--- src/rtl/cp0_pkg.sv ---
// Shared CP0 definitions: register numbers, exception codes, Status/Cause bit positions
// and the handler-mode enum used by the exception unit.
package cp0_pkg;

    localparam logic [4:0] CP0_REG_COUNT   = 5'd9;
    localparam logic [4:0] CP0_REG_COMPARE = 5'd11;
    localparam logic [4:0] CP0_REG_STATUS  = 5'd12;
    localparam logic [4:0] CP0_REG_CAUSE   = 5'd13;
    localparam logic [4:0] CP0_REG_EPC     = 5'd14;

    localparam logic [4:0] EXC_INT = 5'd0;
    localparam logic [4:0] EXC_RI  = 5'd10;
    localparam logic [4:0] EXC_OV  = 5'd12;

    localparam int ST_IE      = 0;
    localparam int ST_EXL     = 1;
    localparam int ST_IM_LSB  = 8;
    localparam int CA_EXC_LSB = 2;
    localparam int CA_IP_LSB  = 8;

    typedef enum logic {
        MODE_USER = 1'b0,
        MODE_EXC  = 1'b1
    } mode_e;

    // Reserved instruction outranks overflow; with neither it must be an interrupt.
    function automatic logic [4:0] exc_code(input logic ri, input logic ov);
        if (ri)      return EXC_RI;
        else if (ov) return EXC_OV;
        else         return EXC_INT;
    endfunction

endpackage

--- src/rtl/cp0_timer.sv ---
// Count/Compare timer for CP0: Count free-runs every cycle, a Count==Compare match
// raises a sticky IP7 that only a Compare write clears.
module cp0_timer (
    input  logic        i_clk,
    input  logic        i_rst,
    input  logic        i_wr_count,
    input  logic        i_wr_compare,
    input  logic [31:0] i_wdata,
    output logic [31:0] o_count,
    output logic [31:0] o_compare,
    output logic        o_ip7
);

    logic [31:0] count_q,   count_d;
    logic [31:0] compare_q, compare_d;
    logic        ip7_q,     ip7_d;

    always_comb begin
        count_d   = i_wr_count ? i_wdata : count_q + 32'd1;
        compare_d = i_wr_compare ? i_wdata : compare_q;
        ip7_d     = i_wr_compare ? 1'b0 : (ip7_q | (count_q == compare_q));
    end

    always_ff @(posedge i_clk) begin
        if (i_rst) begin
            count_q   <= 32'd0;
            compare_q <= 32'hFFFF_FFFF;
            ip7_q     <= 1'b0;
        end else begin
            count_q   <= count_d;
            compare_q <= compare_d;
            ip7_q     <= ip7_d;
        end
    end

    assign o_count   = count_q;
    assign o_compare = compare_q;
    assign o_ip7     = ip7_q;

endmodule

--- src/rtl/cp0_exception_unit.sv ---
// Coprocessor-0 exception unit: Status/Cause/EPC, exception/interrupt arbitration, ERET and mfc0/mtc0.
// Optional Count/Compare timer enabled by defining CP0_TIMER_EN (it then drives Cause.IP7).
module cp0_exception_unit
    import cp0_pkg::*;
#(
    parameter logic [31:0] HANDLER_ADDR = 32'h0000_0180,
    parameter logic [31:0] STATUS_RESET = 32'h0000_0000
) (
    input  logic        i_clk,
    input  logic        i_rst,
    input  logic        i_valid,
    input  logic [31:0] i_pc,
    input  logic        i_unknown_func,
    input  logic        i_arithmetic_overflow,
    input  logic        i_eret,
    input  logic        i_mfc0,
    input  logic        i_mtc0,
    input  logic [4:0]  i_cp0_addr,
    input  logic [31:0] i_wdata,
    input  logic [5:0]  i_irq,
    output logic        o_exception,
    output logic [31:0] o_vector,
    output logic [31:0] o_rdata,
    output logic        o_exl
);

    mode_e       mode_q,    mode_d;
    logic        ie_q,      ie_d;
    logic [7:0]  im_q,      im_d;
    logic [4:0]  exccode_q, exccode_d;
    logic [1:0]  ip_sw_q,   ip_sw_d;
    logic [4:0]  ip_hw_q,   ip_hw_d;
    logic [31:0] epc_q,     epc_d;

    logic        ip7;
    logic [7:0]  cause_ip;
    logic        fault_ri, fault_ov, sync_fault, int_take, take_exc;
    logic        do_eret, do_mtc0;
    logic [31:0] status_rd, cause_rd;

    // i_valid acts as the retire strobe: an instruction's flags are only honoured in the
    // cycle i_valid is high; there is no back-pressure, the unit accepts every retiring
    // instruction. With i_valid low only interrupt sampling (and the timer) move.
    always_comb begin
        fault_ri   = i_valid & i_unknown_func;
        fault_ov   = i_valid & i_arithmetic_overflow;
        sync_fault = fault_ri | fault_ov;
        int_take   = i_valid & ie_q & (mode_q == MODE_USER) & (|(cause_ip & im_q)) & ~sync_fault;
        take_exc   = sync_fault | int_take;
        do_eret    = i_valid & i_eret & ~take_exc;
        do_mtc0    = i_valid & i_mtc0 & ~take_exc;
    end

    always_comb begin
        mode_d    = mode_q;
        ie_d      = ie_q;
        im_d      = im_q;
        exccode_d = exccode_q;
        ip_sw_d   = ip_sw_q;
        ip_hw_d   = i_irq[4:0];
        epc_d     = epc_q;
        if (take_exc) begin
            mode_d    = MODE_EXC;
            exccode_d = exc_code(fault_ri, fault_ov);
            // A fault inside the handler must not lose the original return address.
            if (mode_q == MODE_USER) begin
                epc_d = i_pc;
            end
        end else begin
            if (do_eret) begin
                mode_d = MODE_USER;
            end
            if (do_mtc0) begin
                case (i_cp0_addr)
                    CP0_REG_STATUS: begin
                        ie_d   = i_wdata[ST_IE];
                        mode_d = i_wdata[ST_EXL] ? MODE_EXC : MODE_USER;
                        im_d   = i_wdata[ST_IM_LSB +: 8];
                    end
                    CP0_REG_CAUSE:  ip_sw_d = i_wdata[CA_IP_LSB +: 2];
                    CP0_REG_EPC:    epc_d   = i_wdata;
                    default:        ;
                endcase
            end
        end
    end

    always_ff @(posedge i_clk) begin
        if (i_rst) begin
            mode_q    <= STATUS_RESET[ST_EXL] ? MODE_EXC : MODE_USER;
            ie_q      <= STATUS_RESET[ST_IE];
            im_q      <= STATUS_RESET[ST_IM_LSB +: 8];
            exccode_q <= 5'd0;
            ip_sw_q   <= 2'd0;
            ip_hw_q   <= 5'd0;
            epc_q     <= 32'd0;
        end else begin
            mode_q    <= mode_d;
            ie_q      <= ie_d;
            im_q      <= im_d;
            exccode_q <= exccode_d;
            ip_sw_q   <= ip_sw_d;
            ip_hw_q   <= ip_hw_d;
            epc_q     <= epc_d;
        end
    end

`ifdef CP0_TIMER_EN
    logic [31:0] timer_count, timer_compare;
    logic        timer_ip7, wr_count, wr_compare;
    logic        unused_irq5;

    assign wr_count    = do_mtc0 & (i_cp0_addr == CP0_REG_COUNT);
    assign wr_compare  = do_mtc0 & (i_cp0_addr == CP0_REG_COMPARE);
    assign unused_irq5 = i_irq[5];

    cp0_timer u_timer (
        .i_clk        (i_clk),
        .i_rst        (i_rst),
        .i_wr_count   (wr_count),
        .i_wr_compare (wr_compare),
        .i_wdata      (i_wdata),
        .o_count      (timer_count),
        .o_compare    (timer_compare),
        .o_ip7        (timer_ip7)
    );

    assign ip7 = timer_ip7;
`else
    logic irq5_q, irq5_d;

    always_comb begin
        irq5_d = i_irq[5];
    end

    always_ff @(posedge i_clk) begin
        if (i_rst) begin
            irq5_q <= 1'b0;
        end else begin
            irq5_q <= irq5_d;
        end
    end

    assign ip7 = irq5_q;
`endif

    assign cause_ip  = {ip7, ip_hw_q, ip_sw_q};
    assign status_rd = {16'd0, im_q, 6'd0, (mode_q == MODE_EXC), ie_q};
    assign cause_rd  = {16'd0, cause_ip, 1'b0, exccode_q, 2'd0};

    always_comb begin
        o_rdata = 32'd0;
        case (i_cp0_addr)
            CP0_REG_STATUS:  o_rdata = status_rd;
            CP0_REG_CAUSE:   o_rdata = cause_rd;
            CP0_REG_EPC:     o_rdata = epc_q;
`ifdef CP0_TIMER_EN
            CP0_REG_COUNT:   o_rdata = timer_count;
            CP0_REG_COMPARE: o_rdata = timer_compare;
`endif
            default:         o_rdata = 32'd0;
        endcase
    end

    assign o_exception = take_exc & ~i_rst;
    assign o_vector    = i_rst ? 32'd0 : (take_exc ? HANDLER_ADDR : epc_q);
    assign o_exl       = ~i_rst & (mode_q == MODE_EXC);

endmodule
--- config.mk ---
export PLATFORM = asap7
export DESIGN_NAME = cp0_exception_unit
export DESIGN_NICKNAME = d
export VERILOG_FILES = /design/src/rtl/cp0_pkg.sv /design/src/rtl/cp0_timer.sv /design/src/rtl/cp0_exception_unit.sv
export SDC_FILE = /design/constraint.sdc
export NUM_CORES = 1
export LEC_CHECK = 0
export BUFFER_PORTS_ARGS = -buffer_cell BUFx4_ASAP7_75t_R
export CAP_MARGIN = 20
export CORE_MARGIN = 1.2
export CORE_UTILIZATION = 45
export CORNER = BC
export CTS_CLUSTER_SIZE = 16
export DETAILED_ROUTE_END_ITERATION = 10
export PLACE_DENSITY = 0.76
export SETUP_SLACK_MARGIN = 40.0
export SYNTH_ARGS = -nofsm -noshare
export SYNTH_HDL_FRONTEND = slang
export SYNTH_HIERARCHICAL = 1
export SYNTH_MINIMUM_KEEP_SIZE = 0
export SYNTH_SLANG_ARGS = --single-unit
--- constraint.sdc ---
# times in ps, capacitances in fF
create_clock -name i_clk -period 260 [get_ports i_clk]
set_clock_uncertainty 10 [all_clocks]
set_input_delay 39 -clock i_clk [delete_from_list [all_inputs] [get_ports i_clk]]
set_output_delay 39 -clock i_clk [all_outputs]
set_load 10 [all_outputs]
==> results by group, run 1 <==
Drt
  • Wire length on M3: 747 um
  • DR vias: 4952
  • DRC Markers: 0
  • 1st-pass router iterations: 4
  • DR iter-0 viols: 71
  • WL M2: 556 um
  • M4 WL: 159 um
  • DRT Wirelength: 1560 um
  • Detail Route Antenna Nets: 0
  • Vias/cell: 6.88
  • WL per Instance: 2.16 um

Cells and area
  • Share of layout cells above drive strength 1: 43.1%
  • Filler cell count: 635
  • Nets: 722
  • Utilization after layout: 66.2%
  • Layout area overhead: 41.1%
  • Final non-filler cell total: 720
  • Diode count: 0

Worst setup path
  • Crit-path most repeated cell: BUFx6f
  • Critical path destination: o_vector[29]
  • RR Endpoint: im_q[7]
  • WP data arrival: 247 ps
  • CP Cell Sequence: OAI22x1, OR4x2, AND2x4, OR3x2, BUFx6f, NOR2x2, BUFx6f
  • Crit start category: flip-flop
  • FF-to-FF Start: ip_hw_q[0]
  • Critical Path Sink Type: output pin
  • Critical path class: flip-flop to output pin
  • Worst R2R Setup Slack: 27 ps
  • Critical path's slowest cell: DFFHQNx1
  • Worst-path fanout max: 6
  • R2R depth: 8
  • Crit path from: ip_hw_q[0]
  • Largest stage delay on the critical path: 46 ps
  • WP data required: 211 ps

Placed design
  • Port bufs: 147
  • Final HPWL DP: 1110 um
  • Placed cells: 691
  • Final GP Congestion: 0.537

STA
  • FMAX: 3380 MHz
  • Pins Over Slew Limit: 0
  • Endpoints failing hold: 0
  • Setup slack after layout: -35.5 ps
  • Crit share post-route: 114%
  • Unrepaired setup endpoints after global routing: true
  • Tmin final: 296 ps
  • Max-slew headroom: 70.5%
  • Measured slew at the worst slew-check pin: 94.5 ps
  • Finish-stage setup viols: 33

Global routing
  • Vias in the first global route: 4788
  • GR Util All Layers: 9.70%
  • Global-route wire length before repair: 2330 um
  • Largest net degree at the start of global routing: 35
  • Overflow after GRT: 0

Clock network
  • CTS buffer count: 5
  • Clock insertion delay at the later pin of the skew report: 45 ps
  • CTS tree: built
  • Clk slew on worst S/H paths: 24 ps
  • Clock Sinks: 53
  • H-tree depth: 2
  • CTS root buf: BUFx4
  • Clock tree buffer depth: 2

Die
  • Floorplan die height: 13.6 um
  • IO Pins: 149
  • Initial Utilization: 46.9%
  • Die area: 184 um2
  • Area of the core: 120 um2
  • FP Rows: 40
  • Die W: 13.6 um

Pwr
  • Gate power share: 32.6%
  • Switching share of power: 33.4%
  • Total power: 0.000863 W
  • Leakage: 54.6 nW
  • VDD IR max: 5.46 mV
  • Pwr dens: 10900 nW/um2
  • Clock share of power: 25.2%
  • Flop pwr share: 42.3%
  • Power Internal: 0.000575 W
  • NetSw: 0.000288 W

Logic synthesis
  • Yosys reg bits: 53
  • Syn Inst Count: 473
  • Largest cells by area after synthesis: DFFHQNx1 (28%), AO21x1 (10%), NOR3x1 (9.2%)
  • Mean area per synthesized cell: 0.118 um2
  • Mapped cell area: 56.0 um2
  • Post-synth top cells: INVx1 (77), AO21x1 (65), DFFHQNx1 (53), AND3x1 (34), AND4x1 (34)
  • Dominant synthesized flop cell: DFFHQNx1
  • Most common cell in the synthesized netlist: INVx1
  • Synth warnings: 32
  • Yosys top cell area share: 27.6%
  • Post-Syn Nets: 556
  • Netlist cell types: 34
  • Sequential area share after synthesis: 27.6%
  • Post-synth top area cell: DFFHQNx1
  • Fraction of registers with async set/reset: 0%

Job
  • Max-capacitance violation count: 0

Outcome
  • Failing checks: negative setup slack
  • Status: complete, but fails checks

Min path
  • Class of the worst hold path: primary input to flip-flop
## power groups by stage
| stage | Clock [W] | Sequential [W] | Combinational, W |
|---|---|---|---|
| 4_1_cts | 0.000218 | 0.000364 | 0.000276 |
| 3_3_place_gp | 0 | 0.000376 | 0.000257 |
| 6_report | 0.000217 | 0.000364 | 0.000281 |
| 5_1_grt | 0.000225 | 0.000366 | 0.000290 |
| 2_1_floorplan | 0 | 0.000373 | 0.000188 |
| 3_5_place_dp | 0 | 0.000376 | 0.000259 |
## how the worst min path moves through the flow
stage	startpoint	endpoint	slack [ps]	depth (start not counted)
3_5_place_dp	exccode_q[1]	exccode_q[1]	37	2
2_1_floorplan	i_irq[5]	ip7	31	1
3_3_place_gp	exccode_q[1]	exccode_q[1]	37	2
4_1_cts	i_wdata[1]	mode_q	3	3
5_1_grt	i_wdata[1]	mode_q	4	3
6_report	i_wdata[1]	mode_q	5	3
## cells in the final DEF, fill, tap and decap left out, drive strengths merged
cell,synthesis,layout
AND3,35,35
DFFHQN,53,53
NAND2,30,30
AND2,9,9
OAI21,2,2
OR4,4,4
NOR2,53,53
NOR3,32,32
OR3,2,2
AO21,66,66
AOI21,3,3
AO211,2,2
NAND3,1,1
OAI22,9,9
INV,78,79
OA21,2,2
AO32,8,8
AND5,1,2
AND4,34,34
OA211,11,11
AOI221,1,1
BUF,36,201
AO22,1,1
## area by class of cell
cell class / instances / area [um2] / area share, %
Tap cell: 80 / 2.33 / 2.95
Multi-Input combinational cell: 307 / 34.6 / 43.8
Clock buffer: 7 / 1.06 / 1.35
Inverter: 78 / 3.47 / 4.39
Clock inverter: 1 / 0.0729 / 0.0922
Timing Repair Buffer: 194 / 22.1 / 27.9
Sequential cell: 53 / 15.5 / 19.5
## logic make-up (layout without fill, tap and decap cells)
kind of cell           after synthesis  count (layout)  share of synthesized area (%)
buffers and inverters              114             280                           12.4
DFF                                 53              53                           27.6
and+or+nand+nor                    201             202                           40.5
AOI/OAI and AO/OA                  105             105                           19.5
## flip-flops by register name, summed over array words and instances (netlist names)
| name | count |
|---|---|
| epc_q | 32 |
| im_q | 8 |
| ip_hw_q | 5 |
| exccode_q | 3 |
| ip_sw_q | 2 |
| ie_q | 1 |
| ip7 | 1 |
| mode_q | 1 |
## metrics by stage
stage / worst slack [ps] / cell area [um2] / hold slack, ps / TNS, ps
6_report: -35.5 / 79.1 / 5.02 / -1022
5_1_grt: -40.9 / 79.1 / 4.38 / -1201
4_1_cts: -35.0 / 77.0 / 3.23 / -1001
3_5_place_dp: 4.85 / 73.0 / 37.4 / 0
3_3_place_gp: 7.37 / 73.0 / 37.4 / 0
2_1_floorplan: 16.9 / 56.8 / 31.2 / 0
## critical path, delay by kind of cell, from the launching register on
family          cells  cell delay, ps
simple gates        4              96
compound gates      1              11
flops               1              46
buf+inv             2              41
## metal layers
metal  share of wire, %  vias to the layer above  global-route usage (%)
M7                    0                        -                       0
M6                    0                        0                       0
M5                  6.0                        0                    3.52
M4                   10                       82                    2.92
M3                   48                      345                    19.5
M2                   36                     2590                    21.4
M1                    -                     1935                       -
## repair_timing
action                     in CTS  in global routing
pin swaps                       5                 63
hold buffers                    6                  0
setup endpoints to repair      55                 85
hold endpoints to repair        6                  0
gates resized for setup        84                 45
setup buffers                   1                  8
cloned                          2                  4
Power figures use the tool's default switching activity.
==> inputs of run 2 (changes only) <==
==> constraint.sdc (replaced) <==
# times in ps, capacitances in fF
create_clock -name i_clk -period 260 [get_ports i_clk]
set_clock_uncertainty 10 [all_clocks]
set_input_delay 13 -clock i_clk [delete_from_list [all_inputs] [get_ports i_clk]]
set_output_delay 13 -clock i_clk [all_outputs]
set_load 10 [all_outputs]
==> results by group, run 2 (synthesized netlist as in run 1, its figures left out) <==
Outcome
  • Status: complete, but fails checks (unchanged)
  • Failing checks: negative setup slack (unchanged)

Clock network
  • Clock insertion delay at the later pin of the skew report: 47 ps (was 45 ps)
  • Clk slew on worst S/H paths: 28 ps (was 24 ps)
  • Clock Sinks: 53 (unchanged)
  • CTS tree: built (unchanged)
  • CTS root buf: BUFx4 (unchanged)
  • H-tree depth: 2 (unchanged)
  • Clock tree buffer depth: 2 (unchanged)
  • CTS buffer count: 5 (unchanged)

Die
  • Die W: 13.6 um (unchanged)
  • Area of the core: 120 um2 (unchanged)
  • Initial Utilization: 46.9% (unchanged)
  • Floorplan die height: 13.6 um (unchanged)
  • IO Pins: 149 (unchanged)
  • Die area: 184 um2 (unchanged)
  • FP Rows: 40 (unchanged)

Cells and area
  • Final non-filler cell total: 826 (was 720)
  • Commonest non-fill, non-tap cell in the layout: BUFx2 (was BUFx4)
  • Final instance area: 84.7 um2 (was 79.1 um2)
  • Nets: 828 (was 722)
  • Reg with most FFs: epc_q (unchanged)
  • Top flop regs: epc_q (32), im_q (8), ip_hw_q (5) (unchanged)
  • Share of layout cells above drive strength 1: 49.6% (was 43.1%)
  • Diode count: 0 (unchanged)
  • Utilization after layout: 70.8% (was 66.2%)
  • Max reg flops: 32 (unchanged)
  • Layout area overhead: 51.0% (was 41.1%)
  • Most frequent cells in the layout: BUFx2 (132), BUFx4 (119), INVx1 (77), AO21x1 (65), DFFHQNx1 (53) (was BUFx4 (97), INVx1 (77), AO21x1 (65), DFFHQNx1 (53), BUFx6f (47))

Drt
  • Highest Signal Layer: M5 (unchanged)
  • Wire length on M3: 791 um (was 747 um)
  • DR iter-0 viols: 101 (was 71)
  • DRC Markers: 0 (unchanged)
  • Detail Route Antenna Nets: 0 (unchanged)
  • 1st-pass router iterations: 4 (unchanged)
  • WL per Instance: 1.95 um (was 2.16 um)
  • M4 WL: 182 um (was 159 um)
  • Vias/cell: 6.54 (was 6.88)
  • DRT Wirelength: 1610 um (was 1560 um)
  • DR vias: 5405 (was 4952)
  • WL M2: 553 um (was 556 um)

STA
  • Finish-stage setup viols: 30 (was 33)
  • Fin Setup TNS: -249 ps (was -1022 ps)
  • Measured slew at the worst slew-check pin: 97.1 ps (was 94.5 ps)
  • Crit share post-route: 105% (was 114%)
  • Setup slack after layout: -12.1 ps (was -35.5 ps)
  • Endpoints failing hold: 0 (unchanged)
  • Pins Over Slew Limit: 0 (unchanged)
  • Tmin final: 272 ps (was 296 ps)
  • Unrepaired setup endpoints after global routing: true (unchanged)
  • FMAX: 3680 MHz (was 3380 MHz)
  • Max-slew headroom: 69.7% (was 70.5%)

Placed design
  • Final HPWL DP: 1070 um (was 1110 um)
  • Placed Area: 70.9 um2 (was 73.0 um2)
  • Port bufs: 147 (unchanged)
  • Final GP Congestion: 0.543 (was 0.537)
  • Placed cells: 674 (was 691)

Worst setup path
  • Critical path class: flip-flop to output pin (unchanged)
  • WP data arrival: 249 ps (was 247 ps)
  • Largest stage delay on the critical path: 50 ps (was 46 ps)
  • Crit-path most repeated cell: BUFx6f (unchanged)
  • Critical Path Sink Type: output pin (unchanged)
  • Critical path's slowest cell: DFFHQNx1 (unchanged)
  • Crit start category: flip-flop (unchanged)
  • WP data required: 237 ps (was 211 ps)
  • CP Cell Sequence: OAI22x1, OR4x2, AND2x4, OR3x2, BUFx6f, NOR2x2, BUFx6f (unchanged)
  • Worst-path fanout max: 8 (was 6)
  • R2R depth: 8 (unchanged)

Job
  • Max-capacitance violation count: 0 (unchanged)

Pwr
  • Total power: 0.000899 W (was 0.000863 W)
  • Leakage: 56.1 nW (was 54.6 nW)
  • VDD IR max: 5.35 mV (was 5.46 mV)
  • Pwr dens: 10600 nW/um2 (was 10900 nW/um2)

Global routing
  • Overflow after GRT: 0 (unchanged)
  • Global-route wire length before repair: 2550 um (was 2330 um)
  • GR Util All Layers: 10.6% (was 9.70%)
  • Vias in the first global route: 5286 (was 4788)
  • Largest net degree at the start of global routing: 41 (was 35)

Min path
  • Class of the worst hold path: primary input to flip-flop (unchanged)
  • Hold path cells: 5 (was 3)
==> run 2: cell types whose count changed in the layout (fill, tap and decap cells not counted), sizes merged <==
cell  change
BUF     +106
INV       +1
AND5      -1
==> run 2: metal layers <==
metal	track usage, %	vias up
M7	0	-
M6	0	0
M5	3.27	0
M4	3.03	81
M3	22.4	393
M2	22.5	2788
M1	-	2143
==> run 2: layout make-up <==
type | count | area (um2)
clock buffers | 6 | 0.948
multi-input cells | 306 | 33.6
inverters | 78 | 3.46
flip-flops and latches | 53 | 15.5
well taps | 80 | 2.33
clock inverters | 2 | 0.233
fillers | 538 | 34.9
repair buffers | 301 | 28.6
==> run 2: critical path, delay by kind of cell, from the launching register on <==
| kind | cells | cell delay (ps) |
|---|---|---|
| AND/OR/NAND/NOR | 4 | 92 |
| flip-flops | 1 | 50 |
| buffers and inverters | 2 | 41 |
| AO/OA/AOI/OAI | 1 | 12 |
==> run 2: report_power, final <==
group | internal (W) | switching (W)
combinational | 0.000159 | 0.000152
sequential | 0.000333 | 0.0000306
clock | 0.000105 | 0.000119
total | 0.000597 | 0.000302
==> run 2: stage by stage <==
stage / setup WS [ps] / hold WS [ps]
after floorplan: 41.0 / 5.15
after global placement: 18.2 / 22.6
after detailed placement: 15.4 / 22.6
after CTS: -9.86 / 0.250
after global routing: -17.4 / 0.877
final: -12.1 / 1.27
==> run 2: timing repair <==
item	CTS	global route
gates cloned	0	0
pin swaps	3	3
endpoints found under the setup margin	34	64
setup buffers	10	2
hold endpoints to repair	53	0
hold buffers	132	0
resized for setup	74	5
==> run 2: path summary, 6_finish.rpt <==
check          startpoint            to  slack (ps)
max               im_q[2]  o_vector[11]         -12
min            i_wdata[1]        mode_q           1
max reg2reg       im_q[2]      epc_q[0]          37
min reg2reg  exccode_q[1]  exccode_q[1]          39
